<file path="src/rtl/rv32i_pkg.sv">
// Shared RV32I constants: datapath width, writeback source encodings, rd field position.
package rv32i_pkg;

    localparam int XLEN = 32;

    localparam logic [1:0] WB_SEL_ALU  = 2'b00;
    localparam logic [1:0] WB_SEL_LOAD = 2'b01;
    localparam logic [1:0] WB_SEL_PC4  = 2'b10;

    localparam int RD_MSB = 11;
    localparam int RD_LSB = 7;

    localparam logic [31:0] NOP = 32'h00000013;

endpackage

</file>
<file path="src/rtl/regfile_2r1w.sv">
// Architectural register array: one synchronous write port, two raw asynchronous reads.
module regfile_2r1w
    import rv32i_pkg::*;
#(
    parameter int XLEN  = 32,
    parameter int NREGS = 32,
    parameter int AW    = $clog2(NREGS)
) (
    input  logic            clk,
    input  logic            rst,
    input  logic            we,
    input  logic [AW-1:0]   waddr,
    input  logic [XLEN-1:0] wdata,
    input  logic [AW-1:0]   raddr1,
    input  logic [AW-1:0]   raddr2,
    output logic [XLEN-1:0] rdata1,
    output logic [XLEN-1:0] rdata2
);

    logic [XLEN-1:0] regs_q [NREGS];

    // Reset clears the whole array so reads of any register return 0 afterwards.
    always_ff @(posedge clk) begin
        if (rst) begin
            for (int i = 0; i < NREGS; i++) begin
                regs_q[i] <= '0;
            end
        end else if (we && (waddr != '0)) begin
            regs_q[waddr] <= wdata;
        end
    end

    assign rdata1 = regs_q[raddr1];
    assign rdata2 = regs_q[raddr2];

endmodule

</file>
<file path="src/rtl/writeback_stage.sv">
// MEM/WB consumer: selects the writeback value, commits it to the register file,
// serves decode reads with write-through bypass and keeps cycle/instret counters.
module writeback_stage
    import rv32i_pkg::*;
#(
    parameter int XLEN  = 32,
    parameter int NREGS = 32,
    parameter int CNT_W = 64
) (
    input  logic             clk,
    input  logic             rst,
    input  logic             valid_in,
    input  logic             reg_write_in,
    input  logic [1:0]       mem_reg_in,
    input  logic [XLEN-1:0]  alu_res_in,
    input  logic [XLEN-1:0]  wrap_load_in,
    input  logic [XLEN-1:0]  next_sel_address_in,
    input  logic [31:0]      instruction_in,
    input  logic [4:0]       rs1_addr,
    input  logic [4:0]       rs2_addr,
    output logic [XLEN-1:0]  rs1_data,
    output logic [XLEN-1:0]  rs2_data,
    output logic             wb_en_out,
    output logic [4:0]       wb_rd_out,
    output logic [XLEN-1:0]  wb_data_out,
    output logic [CNT_W-1:0] cycle_count,
    output logic [CNT_W-1:0] instret_count
);

    logic [XLEN-1:0]  rf_rdata1;
    logic [XLEN-1:0]  rf_rdata2;
    logic [CNT_W-1:0] cycle_q;
    logic [CNT_W-1:0] instret_q;

    // Only the rd field of the instruction word matters at writeback.
    logic unused_instr;
    assign unused_instr = &{1'b0, instruction_in[31:RD_MSB+1], instruction_in[RD_LSB-1:0]};

    function automatic logic [XLEN-1:0] read_port(
        input logic [4:0]      addr,
        input logic [XLEN-1:0] raw,
        input logic            byp_en,
        input logic [4:0]      byp_rd,
        input logic [XLEN-1:0] byp_data
    );
        if (addr == 5'd0)
            return '0;
        else if (byp_en && (addr == byp_rd))
            return byp_data;
        else
            return raw;
    endfunction

    always_comb begin
        wb_data_out = alu_res_in;
        unique case (mem_reg_in)
            WB_SEL_ALU:  wb_data_out = alu_res_in;
            WB_SEL_LOAD: wb_data_out = wrap_load_in;
            WB_SEL_PC4:  wb_data_out = next_sel_address_in;
            default:     wb_data_out = alu_res_in;
        endcase
    end

    assign wb_rd_out = instruction_in[RD_MSB:RD_LSB];
    assign wb_en_out = valid_in & reg_write_in & (wb_rd_out != 5'd0) & ~rst;

    regfile_2r1w #(
        .XLEN  (XLEN),
        .NREGS (NREGS),
        .AW    (5)
    ) u_regfile (
        .clk    (clk),
        .rst    (rst),
        .we     (wb_en_out),
        .waddr  (wb_rd_out),
        .wdata  (wb_data_out),
        .raddr1 (rs1_addr),
        .raddr2 (rs2_addr),
        .rdata1 (rf_rdata1),
        .rdata2 (rf_rdata2)
    );

    assign rs1_data = read_port(rs1_addr, rf_rdata1, wb_en_out, wb_rd_out, wb_data_out);
    assign rs2_data = read_port(rs2_addr, rf_rdata2, wb_en_out, wb_rd_out, wb_data_out);

    // Counters wrap freely; an instruction present during reset is not counted.
    always_ff @(posedge clk) begin
        if (rst) begin
            cycle_q   <= '0;
            instret_q <= '0;
        end else begin
            cycle_q <= cycle_q + 1'b1;
            if (valid_in)
                instret_q <= instret_q + 1'b1;
        end
    end

    assign cycle_count   = cycle_q;
    assign instret_count = instret_q;

endmodule

</file>
<file path="config.mk">
export PLATFORM = ihp-sg13g2
export DESIGN_NAME = writeback_stage
export DESIGN_NICKNAME = d
export VERILOG_FILES = /design/src/rtl/rv32i_pkg.sv /design/src/rtl/regfile_2r1w.sv /design/src/rtl/writeback_stage.sv
export SDC_FILE = /design/constraint.sdc
export NUM_CORES = 2
export LEC_CHECK = 0
export ABC_CLOCK_PERIOD_IN_PS = 2080
export BUFFER_PORTS_ARGS = -buffer_cell sg13g2_buf_4
export CAP_MARGIN = 20
export CORE_ASPECT_RATIO = 0.6
export CORE_UTILIZATION = 30
export CTS_BUF_LIST = sg13g2_buf_4
export DETAILED_ROUTE_END_ITERATION = 10
export GPL_TIMING_DRIVEN = 0
export HOLD_SLACK_MARGIN = 0.03
export SYNTH_ARGS = -nofsm -noshare
export SYNTH_HDL_FRONTEND = slang
export SYNTH_HIERARCHICAL = 1
export SYNTH_SLANG_ARGS = --single-unit
</file>
<file path="constraint.sdc">
create_clock -name clk -period 2.08 [get_ports clk]
set_clock_uncertainty 0.05 [all_clocks]
set_input_delay 0.104 -clock clk [delete_from_list [all_inputs] [get_ports clk]]
set_output_delay 0.104 -clock clk [all_outputs]
set_load 0.005 [all_outputs]
</file>
<file path="ihp-sg13g2_excerpts/config.mk">
# From ihp-sg13g2/config.mk (excerpt)
# The design's config.mk overrides what is set with ?=.
export DONT_USE_CELLS += \
sg13g2_lgcp_1 \
sg13g2_sighold \
sg13g2_slgcp_1 \
sg13g2_dfrbp_2
export CORE_MARGIN ?= 17.5
export PLACE_DENSITY ?= 0.65
export MIN_ROUTING_LAYER    ?= Metal2
export MAX_ROUTING_LAYER    ?= Metal5
</file>
<file path="ihp-sg13g2_excerpts/tech.lef">
# From ihp-sg13g2/lef/sg13g2_tech.lef (excerpt)
LAYER Metal2
  TYPE ROUTING ;
  DIRECTION VERTICAL ;
  PITCH 0.48 ;
  WIDTH 0.20 ;
END Metal2
LAYER Metal3
  TYPE ROUTING ;
  DIRECTION HORIZONTAL ;
  PITCH 0.42 ;
  WIDTH 0.20 ;
END Metal3
LAYER Metal4
  TYPE ROUTING ;
  DIRECTION VERTICAL ;
  PITCH 0.48 ;
  WIDTH 0.20 ;
END Metal4
LAYER Metal5
  TYPE ROUTING ;
  DIRECTION HORIZONTAL ;
  PITCH 0.42 ;
  WIDTH 0.20 ;
END Metal5
# From ihp-sg13g2/lef/sg13g2_stdcell.lef (excerpt)
SITE CoreSite
  CLASS CORE ;
  SIZE 0.48 BY 3.78 ;
END CoreSite
</file>
<file path="ihp-sg13g2_excerpts/setRC.tcl">
# From ihp-sg13g2/setRC.tcl (excerpt)
# kohm/um and pF/um, for estimates until the routed wires are extracted.
set_layer_rc -layer Metal2 -resistance 2.53519E-03 -capacitance 1.69121E-04
set_layer_rc -layer Metal3 -resistance 1.54329E-03 -capacitance 1.82832E-04
set_layer_rc -layer Metal4 -resistance 6.31424E-04 -capacitance 1.66454E-04
set_layer_rc -layer Metal5 -resistance 6.84051E-04 -capacitance 8.57431E-05
set_wire_rc -signal -resistance 2.07259E-03 -capacitance 1.73072E-04
set_wire_rc -clock -resistance 2.48603E-03 -capacitance 1.44812E-04
</file>
<file path="ihp-sg13g2_excerpts/cells.lib">
/* Parts of the Liberty data used for synthesis and timing (excerpt, values as in the source). It
   holds, for a selection of cell families, the type with the most total area after synthesis. Some
   cells of the worst setup path after synthesis are included. Some of that path's arcs have their
   delay table, in full. Where several tables fit an arc's edges, the slowest sets its delay; tables
   that set no delay on this path are left out. Further tables are examples, with their first few
   index points only. Everything else is left out. */
/* ihp-sg13g2/lib/sg13g2_stdcell_typ_1p20V_25C.lib */
library (sg13g2_stdcell_typ_1p20V_25C) {
  delay_model : table_lookup;
  capacitive_load_unit (1,pf);
  leakage_power_unit : "1pW";
  time_unit : "1ns";
  voltage_unit : "1V";
  nom_temperature : 25;
  nom_voltage : 1.2;
  operating_conditions (sg13g2_stdcell_typ_1p20V_25C) {
    process : 1;
    temperature : 25;
    voltage : 1.2;
  }
  lu_table_template (TIMING_DELAY_7x7ds1) {
    variable_1 : input_net_transition;
    variable_2 : total_output_net_capacitance;
  }
  power_lut_template (passive_POWER_7x1ds1) {
    variable_1 : input_transition_time;
  }
  cell (sg13g2_a21oi_1) {
    area : 9.072;
    pin (Y) {
      direction : "output";
      function : "!((A1*A2)+B1)";
      timing () {
        related_pin : "B1";
        timing_sense : negative_unate;
        timing_type : combinational;
        when : "(A1 * !A2)";
        cell_rise (TIMING_DELAY_7x7ds1) {
          index_1 ("0.0186, 0.0966, 0.174, 0.3294, 0.6408, 1.263, 2.5074");
          index_2 ("0.001, 0.0234, 0.039, 0.0648, 0.108, 0.18, 0.3");
          values ( \
            "0.0442518, 0.177882, 0.26846, 0.41776, 0.667508, 1.08338, 1.7764", \
            "0.0714742, 0.213119, 0.303945, 0.453705, 0.703854, 1.11994, 1.81422", \
            "0.0880628, 0.246723, 0.338496, 0.488213, 0.738568, 1.15557, 1.84807", \
            "0.110441, 0.306734, 0.407092, 0.56081, 0.811394, 1.22783, 1.92065", \
            "0.141166, 0.397947, 0.520893, 0.695059, 0.958079, 1.3774, 2.0701", \
            "0.181362, 0.523613, 0.681658, 0.900786, 1.2082, 1.66193, 2.36418", \
            "0.233712, 0.687653, 0.901985, 1.1898, 1.58521, 2.13159, 2.91669" \
          );
        }
      }
    }
    pin (A1) {
      direction : "input";
      capacitance : 0.00301392;
      rise_capacitance : 0.00298592;
      fall_capacitance : 0.00304192;
    }
    pin (A2) {
      direction : "input";
      capacitance : 0.00304949;
      rise_capacitance : 0.00309582;
      fall_capacitance : 0.00300316;
    }
    pin (B1) {
      direction : "input";
      capacitance : 0.00287829;
      rise_capacitance : 0.0029488;
      fall_capacitance : 0.00280779;
    }
  }
  cell (sg13g2_buf_8) {
    area : 23.5872;
    cell_leakage_power : 692.69;
    pin (X) {
      direction : "output";
      function : "A";
    }
    pin (A) {
      direction : "input";
      capacitance : 0.00856578;
      rise_capacitance : 0.00870885;
      fall_capacitance : 0.00842272;
    }
  }
  cell (sg13g2_dfrbpq_1) {
    area : 48.9888;
    cell_leakage_power : 510.516;
    pin (Q) {
      direction : "output";
      function : "IQ";
    }
    pin (CLK) {
      direction : "input";
      capacitance : 0.00276968;
      rise_capacitance : 0.00296935;
      fall_capacitance : 0.00253673;
      internal_power () {
        rise_power (passive_POWER_7x1ds1) {
          index_1 ("0.0186, 0.0966");
          values ( \
            "0.0110468, 0.0106605" \
          );
        }
      }
    }
    pin (D) {
      direction : "input";
      capacitance : 0.00141962;
      rise_capacitance : 0.00140953;
      fall_capacitance : 0.00142972;
    }
    pin (RESET_B) {
      direction : "input";
      capacitance : 0.00508666;
      rise_capacitance : 0.00509659;
      fall_capacitance : 0.00507838;
    }
    ff (IQ,IQN) {
      clear : "RESET_B'";
      clocked_on : "CLK";
      next_state : "D";
    }
  }
  cell (sg13g2_mux2_1) {
    area : 18.144;
    pin (X) {
      direction : "output";
      function : "(!S*A0)+(S*A1)";
      timing () {
        related_pin : "S";
        timing_sense : negative_unate;
        timing_type : combinational;
        when : "(A0 * !A1)";
        cell_rise (TIMING_DELAY_7x7ds1) {
          index_1 ("0.0186, 0.0966, 0.174, 0.3294, 0.6408, 1.263, 2.5074");
          index_2 ("0.001, 0.0234, 0.039, 0.0648, 0.108, 0.18, 0.3");
          values ( \
            "0.115562, 0.184804, 0.228487, 0.300162, 0.420002, 0.619189, 0.950864", \
            "0.148863, 0.218209, 0.261906, 0.333675, 0.453421, 0.652689, 0.984593", \
            "0.169573, 0.238893, 0.282511, 0.354227, 0.473924, 0.673092, 1.00505", \
            "0.198968, 0.268352, 0.312032, 0.383808, 0.503451, 0.702602, 1.03451", \
            "0.239616, 0.309238, 0.352924, 0.424786, 0.544443, 0.743686, 1.07545", \
            "0.291374, 0.361519, 0.405289, 0.477068, 0.596893, 0.796155, 1.12786", \
            "0.354329, 0.426147, 0.46997, 0.541779, 0.661602, 0.861093, 1.19323" \
          );
        }
      }
    }
    pin (A0) {
      direction : "input";
      capacitance : 0.00278055;
      rise_capacitance : 0.00282301;
      fall_capacitance : 0.00273808;
    }
    pin (A1) {
      direction : "input";
      capacitance : 0.00288461;
      rise_capacitance : 0.0029269;
      fall_capacitance : 0.00284232;
    }
    pin (S) {
      direction : "input";
      capacitance : 0.00505031;
      rise_capacitance : 0.00509659;
      fall_capacitance : 0.00500403;
    }
  }
  cell (sg13g2_mux4_1) {
    area : 38.1024;
    cell_leakage_power : 464.975;
    pin (X) {
      direction : "output";
      function : "(A0*(!S0*!S1))+(A1*(S0*!S1))+(A2*(!S0*S1))+(A3*(S0*S1))";
    }
    pin (A0) {
      direction : "input";
      capacitance : 0.0027824;
      rise_capacitance : 0.00282588;
      fall_capacitance : 0.00273892;
    }
    pin (A1) {
      direction : "input";
      capacitance : 0.00275974;
      rise_capacitance : 0.00280055;
      fall_capacitance : 0.00271894;
    }
    pin (A2) {
      direction : "input";
      capacitance : 0.00278105;
      rise_capacitance : 0.0028228;
      fall_capacitance : 0.0027393;
    }
    pin (A3) {
      direction : "input";
      capacitance : 0.00284281;
      rise_capacitance : 0.00288339;
      fall_capacitance : 0.00280222;
    }
    pin (S0) {
      direction : "input";
      capacitance : 0.00824878;
      rise_capacitance : 0.00983066;
      fall_capacitance : 0.0066669;
    }
    pin (S1) {
      direction : "input";
      capacitance : 0.00501805;
      rise_capacitance : 0.0050733;
      fall_capacitance : 0.0049628;
    }
  }
  cell (sg13g2_nand2b_1) {
    area : 9.072;
    cell_leakage_power : 128.618;
    pin (Y) {
      direction : "output";
      function : "!(!A_N*B)";
    }
    pin (A_N) {
      direction : "input";
      capacitance : 0.00224218;
      rise_capacitance : 0.0022721;
      fall_capacitance : 0.00221226;
    }
    pin (B) {
      direction : "input";
      capacitance : 0.00302537;
      rise_capacitance : 0.00314371;
      fall_capacitance : 0.00290704;
    }
  }
  cell (sg13g2_nand3b_1) {
    area : 12.7008;
    pin (Y) {
      direction : "output";
      function : "!(!A_N*B*C)";
      timing () {
        related_pin : "A_N";
        timing_sense : positive_unate;
        timing_type : combinational;
        cell_fall (TIMING_DELAY_7x7ds1) {
          index_1 ("0.0186, 0.0966, 0.174, 0.3294, 0.6408, 1.263, 2.5074");
          index_2 ("0.001, 0.0234, 0.039, 0.0648, 0.108, 0.18, 0.3");
          values ( \
            "0.0761481, 0.214057, 0.307378, 0.461502, 0.71923, 1.14883, 1.86472", \
            "0.107709, 0.245637, 0.339225, 0.493611, 0.751407, 1.18122, 1.89755", \
            "0.127132, 0.265134, 0.35891, 0.513288, 0.772956, 1.2013, 1.91731", \
            "0.155041, 0.292877, 0.386609, 0.541097, 0.799201, 1.22905, 1.94541", \
            "0.192686, 0.330485, 0.424028, 0.578499, 0.836764, 1.26663, 1.98261", \
            "0.239366, 0.381156, 0.473999, 0.627672, 0.88559, 1.31557, 2.03175", \
            "0.293573, 0.447047, 0.540555, 0.693723, 0.950757, 1.38022, 2.09688" \
          );
        }
      }
    }
    pin (A_N) {
      direction : "input";
      capacitance : 0.00222256;
      rise_capacitance : 0.00225252;
      fall_capacitance : 0.00219259;
    }
    pin (B) {
      direction : "input";
      capacitance : 0.00297309;
      rise_capacitance : 0.00307879;
      fall_capacitance : 0.00286738;
    }
    pin (C) {
      direction : "input";
      capacitance : 0.00298984;
      rise_capacitance : 0.00311115;
      fall_capacitance : 0.00286853;
    }
  }
  cell (sg13g2_o21ai_1) {
    area : 9.072;
    cell_leakage_power : 126.64;
    pin (Y) {
      direction : "output";
      function : "!((A1+A2)*B1)";
    }
    pin (A1) {
      direction : "input";
      capacitance : 0.00337155;
      rise_capacitance : 0.00346418;
      fall_capacitance : 0.00327892;
    }
    pin (A2) {
      direction : "input";
      capacitance : 0.0033406;
      rise_capacitance : 0.00352754;
      fall_capacitance : 0.00315366;
    }
    pin (B1) {
      direction : "input";
      capacitance : 0.00320963;
      rise_capacitance : 0.00329962;
      fall_capacitance : 0.00311964;
    }
  }
}
</file>
# The excerpt's cells in the synthesized netlist
# cell count total_area_um2
set synth_cells_by_type {}
lappend synth_cells_by_type {dfrbpq_1 1120 54867.5}
lappend synth_cells_by_type {mux4_1 421 16041.1}
lappend synth_cells_by_type {o21ai_1 1085 9843.1}
lappend synth_cells_by_type {nand2b_1 985 8935.9}
lappend synth_cells_by_type {mux2_1 373 6767.7}
lappend synth_cells_by_type {buf_8 266 6274.2}
lappend synth_cells_by_type {a21oi_1 151 1369.9}
lappend synth_cells_by_type {nand3b_1 4 50.8}
lappend synth_cells_by_type {{types not in the excerpt (33)} 2591 25455.6}
lappend synth_cells_by_type {{all cells} 6996 129605.8}

# Slew, load and delay along the worst setup path after synthesis
# Ideal clock, no wire load.
dict set report synth_launch {
  path_type {input-to-reg}
  input_arrival_ns 0.1040
}
# cell arc edge_in_out input_slew_ns load_pF cell_delay_ns
set synth_arcs {}
lappend synth_arcs {buf_1 {A -> X} {fall -> fall} 0.0000 0.0157 0.0809}
lappend synth_arcs {nand3b_1 {A_N -> Y} {fall -> fall} 0.0570 0.0028 0.1028}
lappend synth_arcs {a21oi_1 {B1 -> Y} {fall -> rise} 0.0519 0.0190 0.1662}
lappend synth_arcs {nor2b_2 {B_N -> Y} {rise -> rise} 0.1838 0.0087 0.1671}
lappend synth_arcs {buf_8 {A -> X} {rise -> rise} 0.0573 0.0210 0.0825}
lappend synth_arcs {and4_1 {C -> X} {rise -> rise} 0.0258 0.0027 0.1444}
lappend synth_arcs {buf_2 {A -> X} {rise -> rise} 0.0381 0.0171 0.0902}
lappend synth_arcs {nand2b_2 {B -> Y} {rise -> fall} 0.0469 0.0084 0.0528}
lappend synth_arcs {buf_8 {A -> X} {fall -> fall} 0.0429 0.0603 0.0956}
lappend synth_arcs {buf_16 {A -> X} {fall -> fall} 0.0385 0.0500 0.0814}
lappend synth_arcs {mux2_1 {S -> X} {fall -> rise} 0.0259 0.0014 0.1200}
dict set report synth_path_end {
  arrival_time_ns 1.2879
  required_ns 1.9119
  setup_slack_ns 0.6240
}

==> out/metrics.cfg <==
[pwr]
switching_power_uw = 10300
powerDensity_mw_per_mm2 = 293
p_seq_share_pct = 62.5
sw_frac_of_total_pct = 22.2
ir_drop_mv = 23.4
pwr-share-comb_pct = 14.5
cellLeakagePower_uw = 18.0
p_clk_share_pct = 22.9
total_power_uw = 46600
p_int_uw = 36200

[routing]
drt_pass1_iterations = 6
wire_per_inst_um = 64.4
vias = 69985
ant_nets = 0
routed_via_density = 7.25
drtIter0Drc = 8742
drc_errors = 0
drt_wl_total_mm = 621

[global_routing]
grt_util_metal4_pct = 1.81
grt_pass1_wl_mm = 778
grt_busiest_layer = Metal3
grt_antenna_before_repair = 1
grt_pass1_vias = 66485
grt_max_degree = 9
grt.overflow.total = 0
grt_use_total_pct = 15.9
use_metal3_pct = 28.7
metal2_usage_pct = 23.3

[logic_synthesis]
yosysUniqueCellTypes = 41
yosysTopAreaCell = dfrbpq_1
yosysTopAreaCellShare_pct = 42.3
synthCells = 6996
synthTopCellsByArea = dfrbpq_1, mux4_1, o21ai_1
ys_seq_elements = 1120
ys_seq_area_share_pct = 42.3
ys_warn_count = 4
avgSynthCellArea_um2 = 18.5
syn-cell-area_mm2 = 0.130

[sta]
drv_fanout = 0
fin_ws_ns = -0.704
drv_slew = 0
rsz0062_at_grt = yes
worstMarginPinSlew_ns = 0.686
fmax_mhz = 359
setup_viol = 410
hold_viol = 0
fin_crit_ns = 2.78
finalCritPeriodShare_pct = 134
relSlewSlack_pct = 72.6
whs_ns = 0.147

[run_status]
outcome = finished, violations left
violations = setup timing

[layout]
stdcell_count = 9651
syn2layout_area_growth_pct = 22.8
nFillCells = 26509
drive_gt1_share_pct = 23.9
finalNetCount = 9685

[worst_hold_path]
hold_class = input port to flop
hold_depth = 7

[flow_run]
max_cap_viol_count = 0

[die]
n_tap_cell = 0
coreArea_mm2 = 0.430
rows = 134
start_util_pct = 30.2
dieArea_mm2 = 0.481
pin_count = 374
die_x_um = 884
die_h_um = 544

[placement]
gp_congestion = 0.739
dpl.cell_count = 9112
port_buffers = 343
post-place-ws_ns = -2.08
hpwl_mm = 523

[critical_path]
worstSetupPathType = input port to flop
critPathMaxFanout = 8
start_kind = input port
r2r_cells = 9
cp-end-kind = flop
cp.arrival_ns = 3.28
crit_required_ns = 2.57

[clock_tree]
cts_sinks = 1120
cts_tree = built
path_clk_slew_ns = 0.05
cts_inserted_buffers = 234
clockBufferDepth = 4
insertion_delay_ns = 0.68
htreeDepth = 5
cts-root-buf = buf_4

[per-stage QoR]
step	setup TNS (ns)	util, %	area, um2
final	-50.35	37.1	159000
after global routing	-9.57	37.1	159000
after CTS	-3.25	36.7	158000
after detailed placement	-1188.57	34.3	147000
after global placement	-358.39	33.2	143000
after floorplan	0	-	138000
[kinds of logic (layout without fill, tap and decap cells)]
group,count (synthesis),in the layout,synth area share [%]
xor+xnor,79,79,0.885
simple gates,2764,2764,18.8
buf+inv,817,2353,9.94
mux,794,794,17.6
compound gates,1420,1420,10.4
flops,1120,1120,42.3
other cells,2,1121,0.0112
[repair_timing]
item | in CTS | in global routing
setup endpoints to repair | 955 | 279
hold endpoints to repair | 155 | 10
hold buffers | 63 | 19
setup buffers | 81 | 35
pin swaps | 106 | 103
gates resized for setup | 922 | 230
[cells in the mapped netlist]
cell and n:
a21o_1 8, a21oi_1 151, a21oi_2 4, a221oi_1 65, a22oi_1 107, and2_1 24
and3_1 5, and4_1 16, buf_1 232, buf_16 45, buf_2 157, buf_4 89
buf_8 266, dfrbpq_1 1120, dlygate4sd2_1 1, inv_1 27, mux2_1 373, mux4_1 421
nand2_1 808, nand2_2 278, nand2b_1 985, nand2b_2 3, nand3_1 51, nand3b_1 4
nand4_1 57, nor2_1 195, nor2_2 27, nor2b_1 153, nor2b_2 2, nor3_1 61
nor3_2 1, nor4_1 17, nor4_2 8, o21ai_1 1085, or2_1 11, or3_1 53
or3_2 3, or4_1 2, tiehi 2, xnor2_1 41, xor2_1 38
[cells in the final DEF (no fill, tap or decap), drive strengths merged, types with 222 or more instances in the layout]
master | netlist | final
nor2 | 222 | 222
buf | 789 | 2135
o21ai | 1085 | 1085
mux2 | 373 | 373
mux4 | 421 | 421
nand2 | 1086 | 1086
dfrbpq | 1120 | 1120
tiehi | 2 | 1120
nand2b | 988 | 988
[final timing paths]
path,startpoint,endpoint,slack [ns]
max,mem_reg_in[0],u_regfile/regs_q[10][2],-0.70
max reg2reg,instret_count[26],instret_count[61],0.17
min reg2reg,u_regfile/regs_q[7][13],u_regfile/regs_q[7][13],0.27
min,next_sel_address_in[3],u_regfile/regs_q[4][3],0.15
[layout make-up]
cell class | count | area (um2) | area share (%)
Clock inverter | 108 | 670 | 0.421
Antenna cell | 1 | 5.44 | 0.00342
Buffer | 787 | 13500 | 8.47
Timing Repair Buffer | 1194 | 15100 | 9.49
Tie cell | 1120 | 8130 | 5.11
Inverter | 27 | 149 | 0.0934
Multi-Input combinational cell | 5057 | 62800 | 39.4
Clock buffer | 237 | 3440 | 2.16
Sequential cell | 1120 | 55400 | 34.8
[power groups by stage]
stage	sequential, uW	clock, uW	combinational [uW]
after floorplan	29500	0	2900
after global placement	29500	0	4990
after detailed placement	29500	0	5690
after CTS	29100	10300	6190
after global routing	29100	11200	6400
final	29100	10700	6770
[worst max-delay path, cell delays in order]
cell and delay, ns:
buf_1 0.07, dlygate4sd3_1 0.40, nor2_1 0.06, dlygate4sd3_1 0.41
a21oi_2 0.52, dlygate4sd3_1 0.79, buf_1 0.21, buf_1 0.21
buf_1 0.31, nand2_1 0.11, o21ai_1 0.06
[sequential cells by signal, summed over array words and instances (netlist names)]
| name | cells |
|---|---|
| instret_count | 64 |
| cycle_count | 64 |
| u_regfile/regs_q | 992 |
[layer usage]
layer	part of all wire [%]	wire, um	up-vias
Metal5	16	96900	-
Metal3	48	295000	5846
Metal2	29	182000	32048
Metal1	-	-	29765
Metal4	7.5	46500	2326
(Power assumes the default switching activity.)
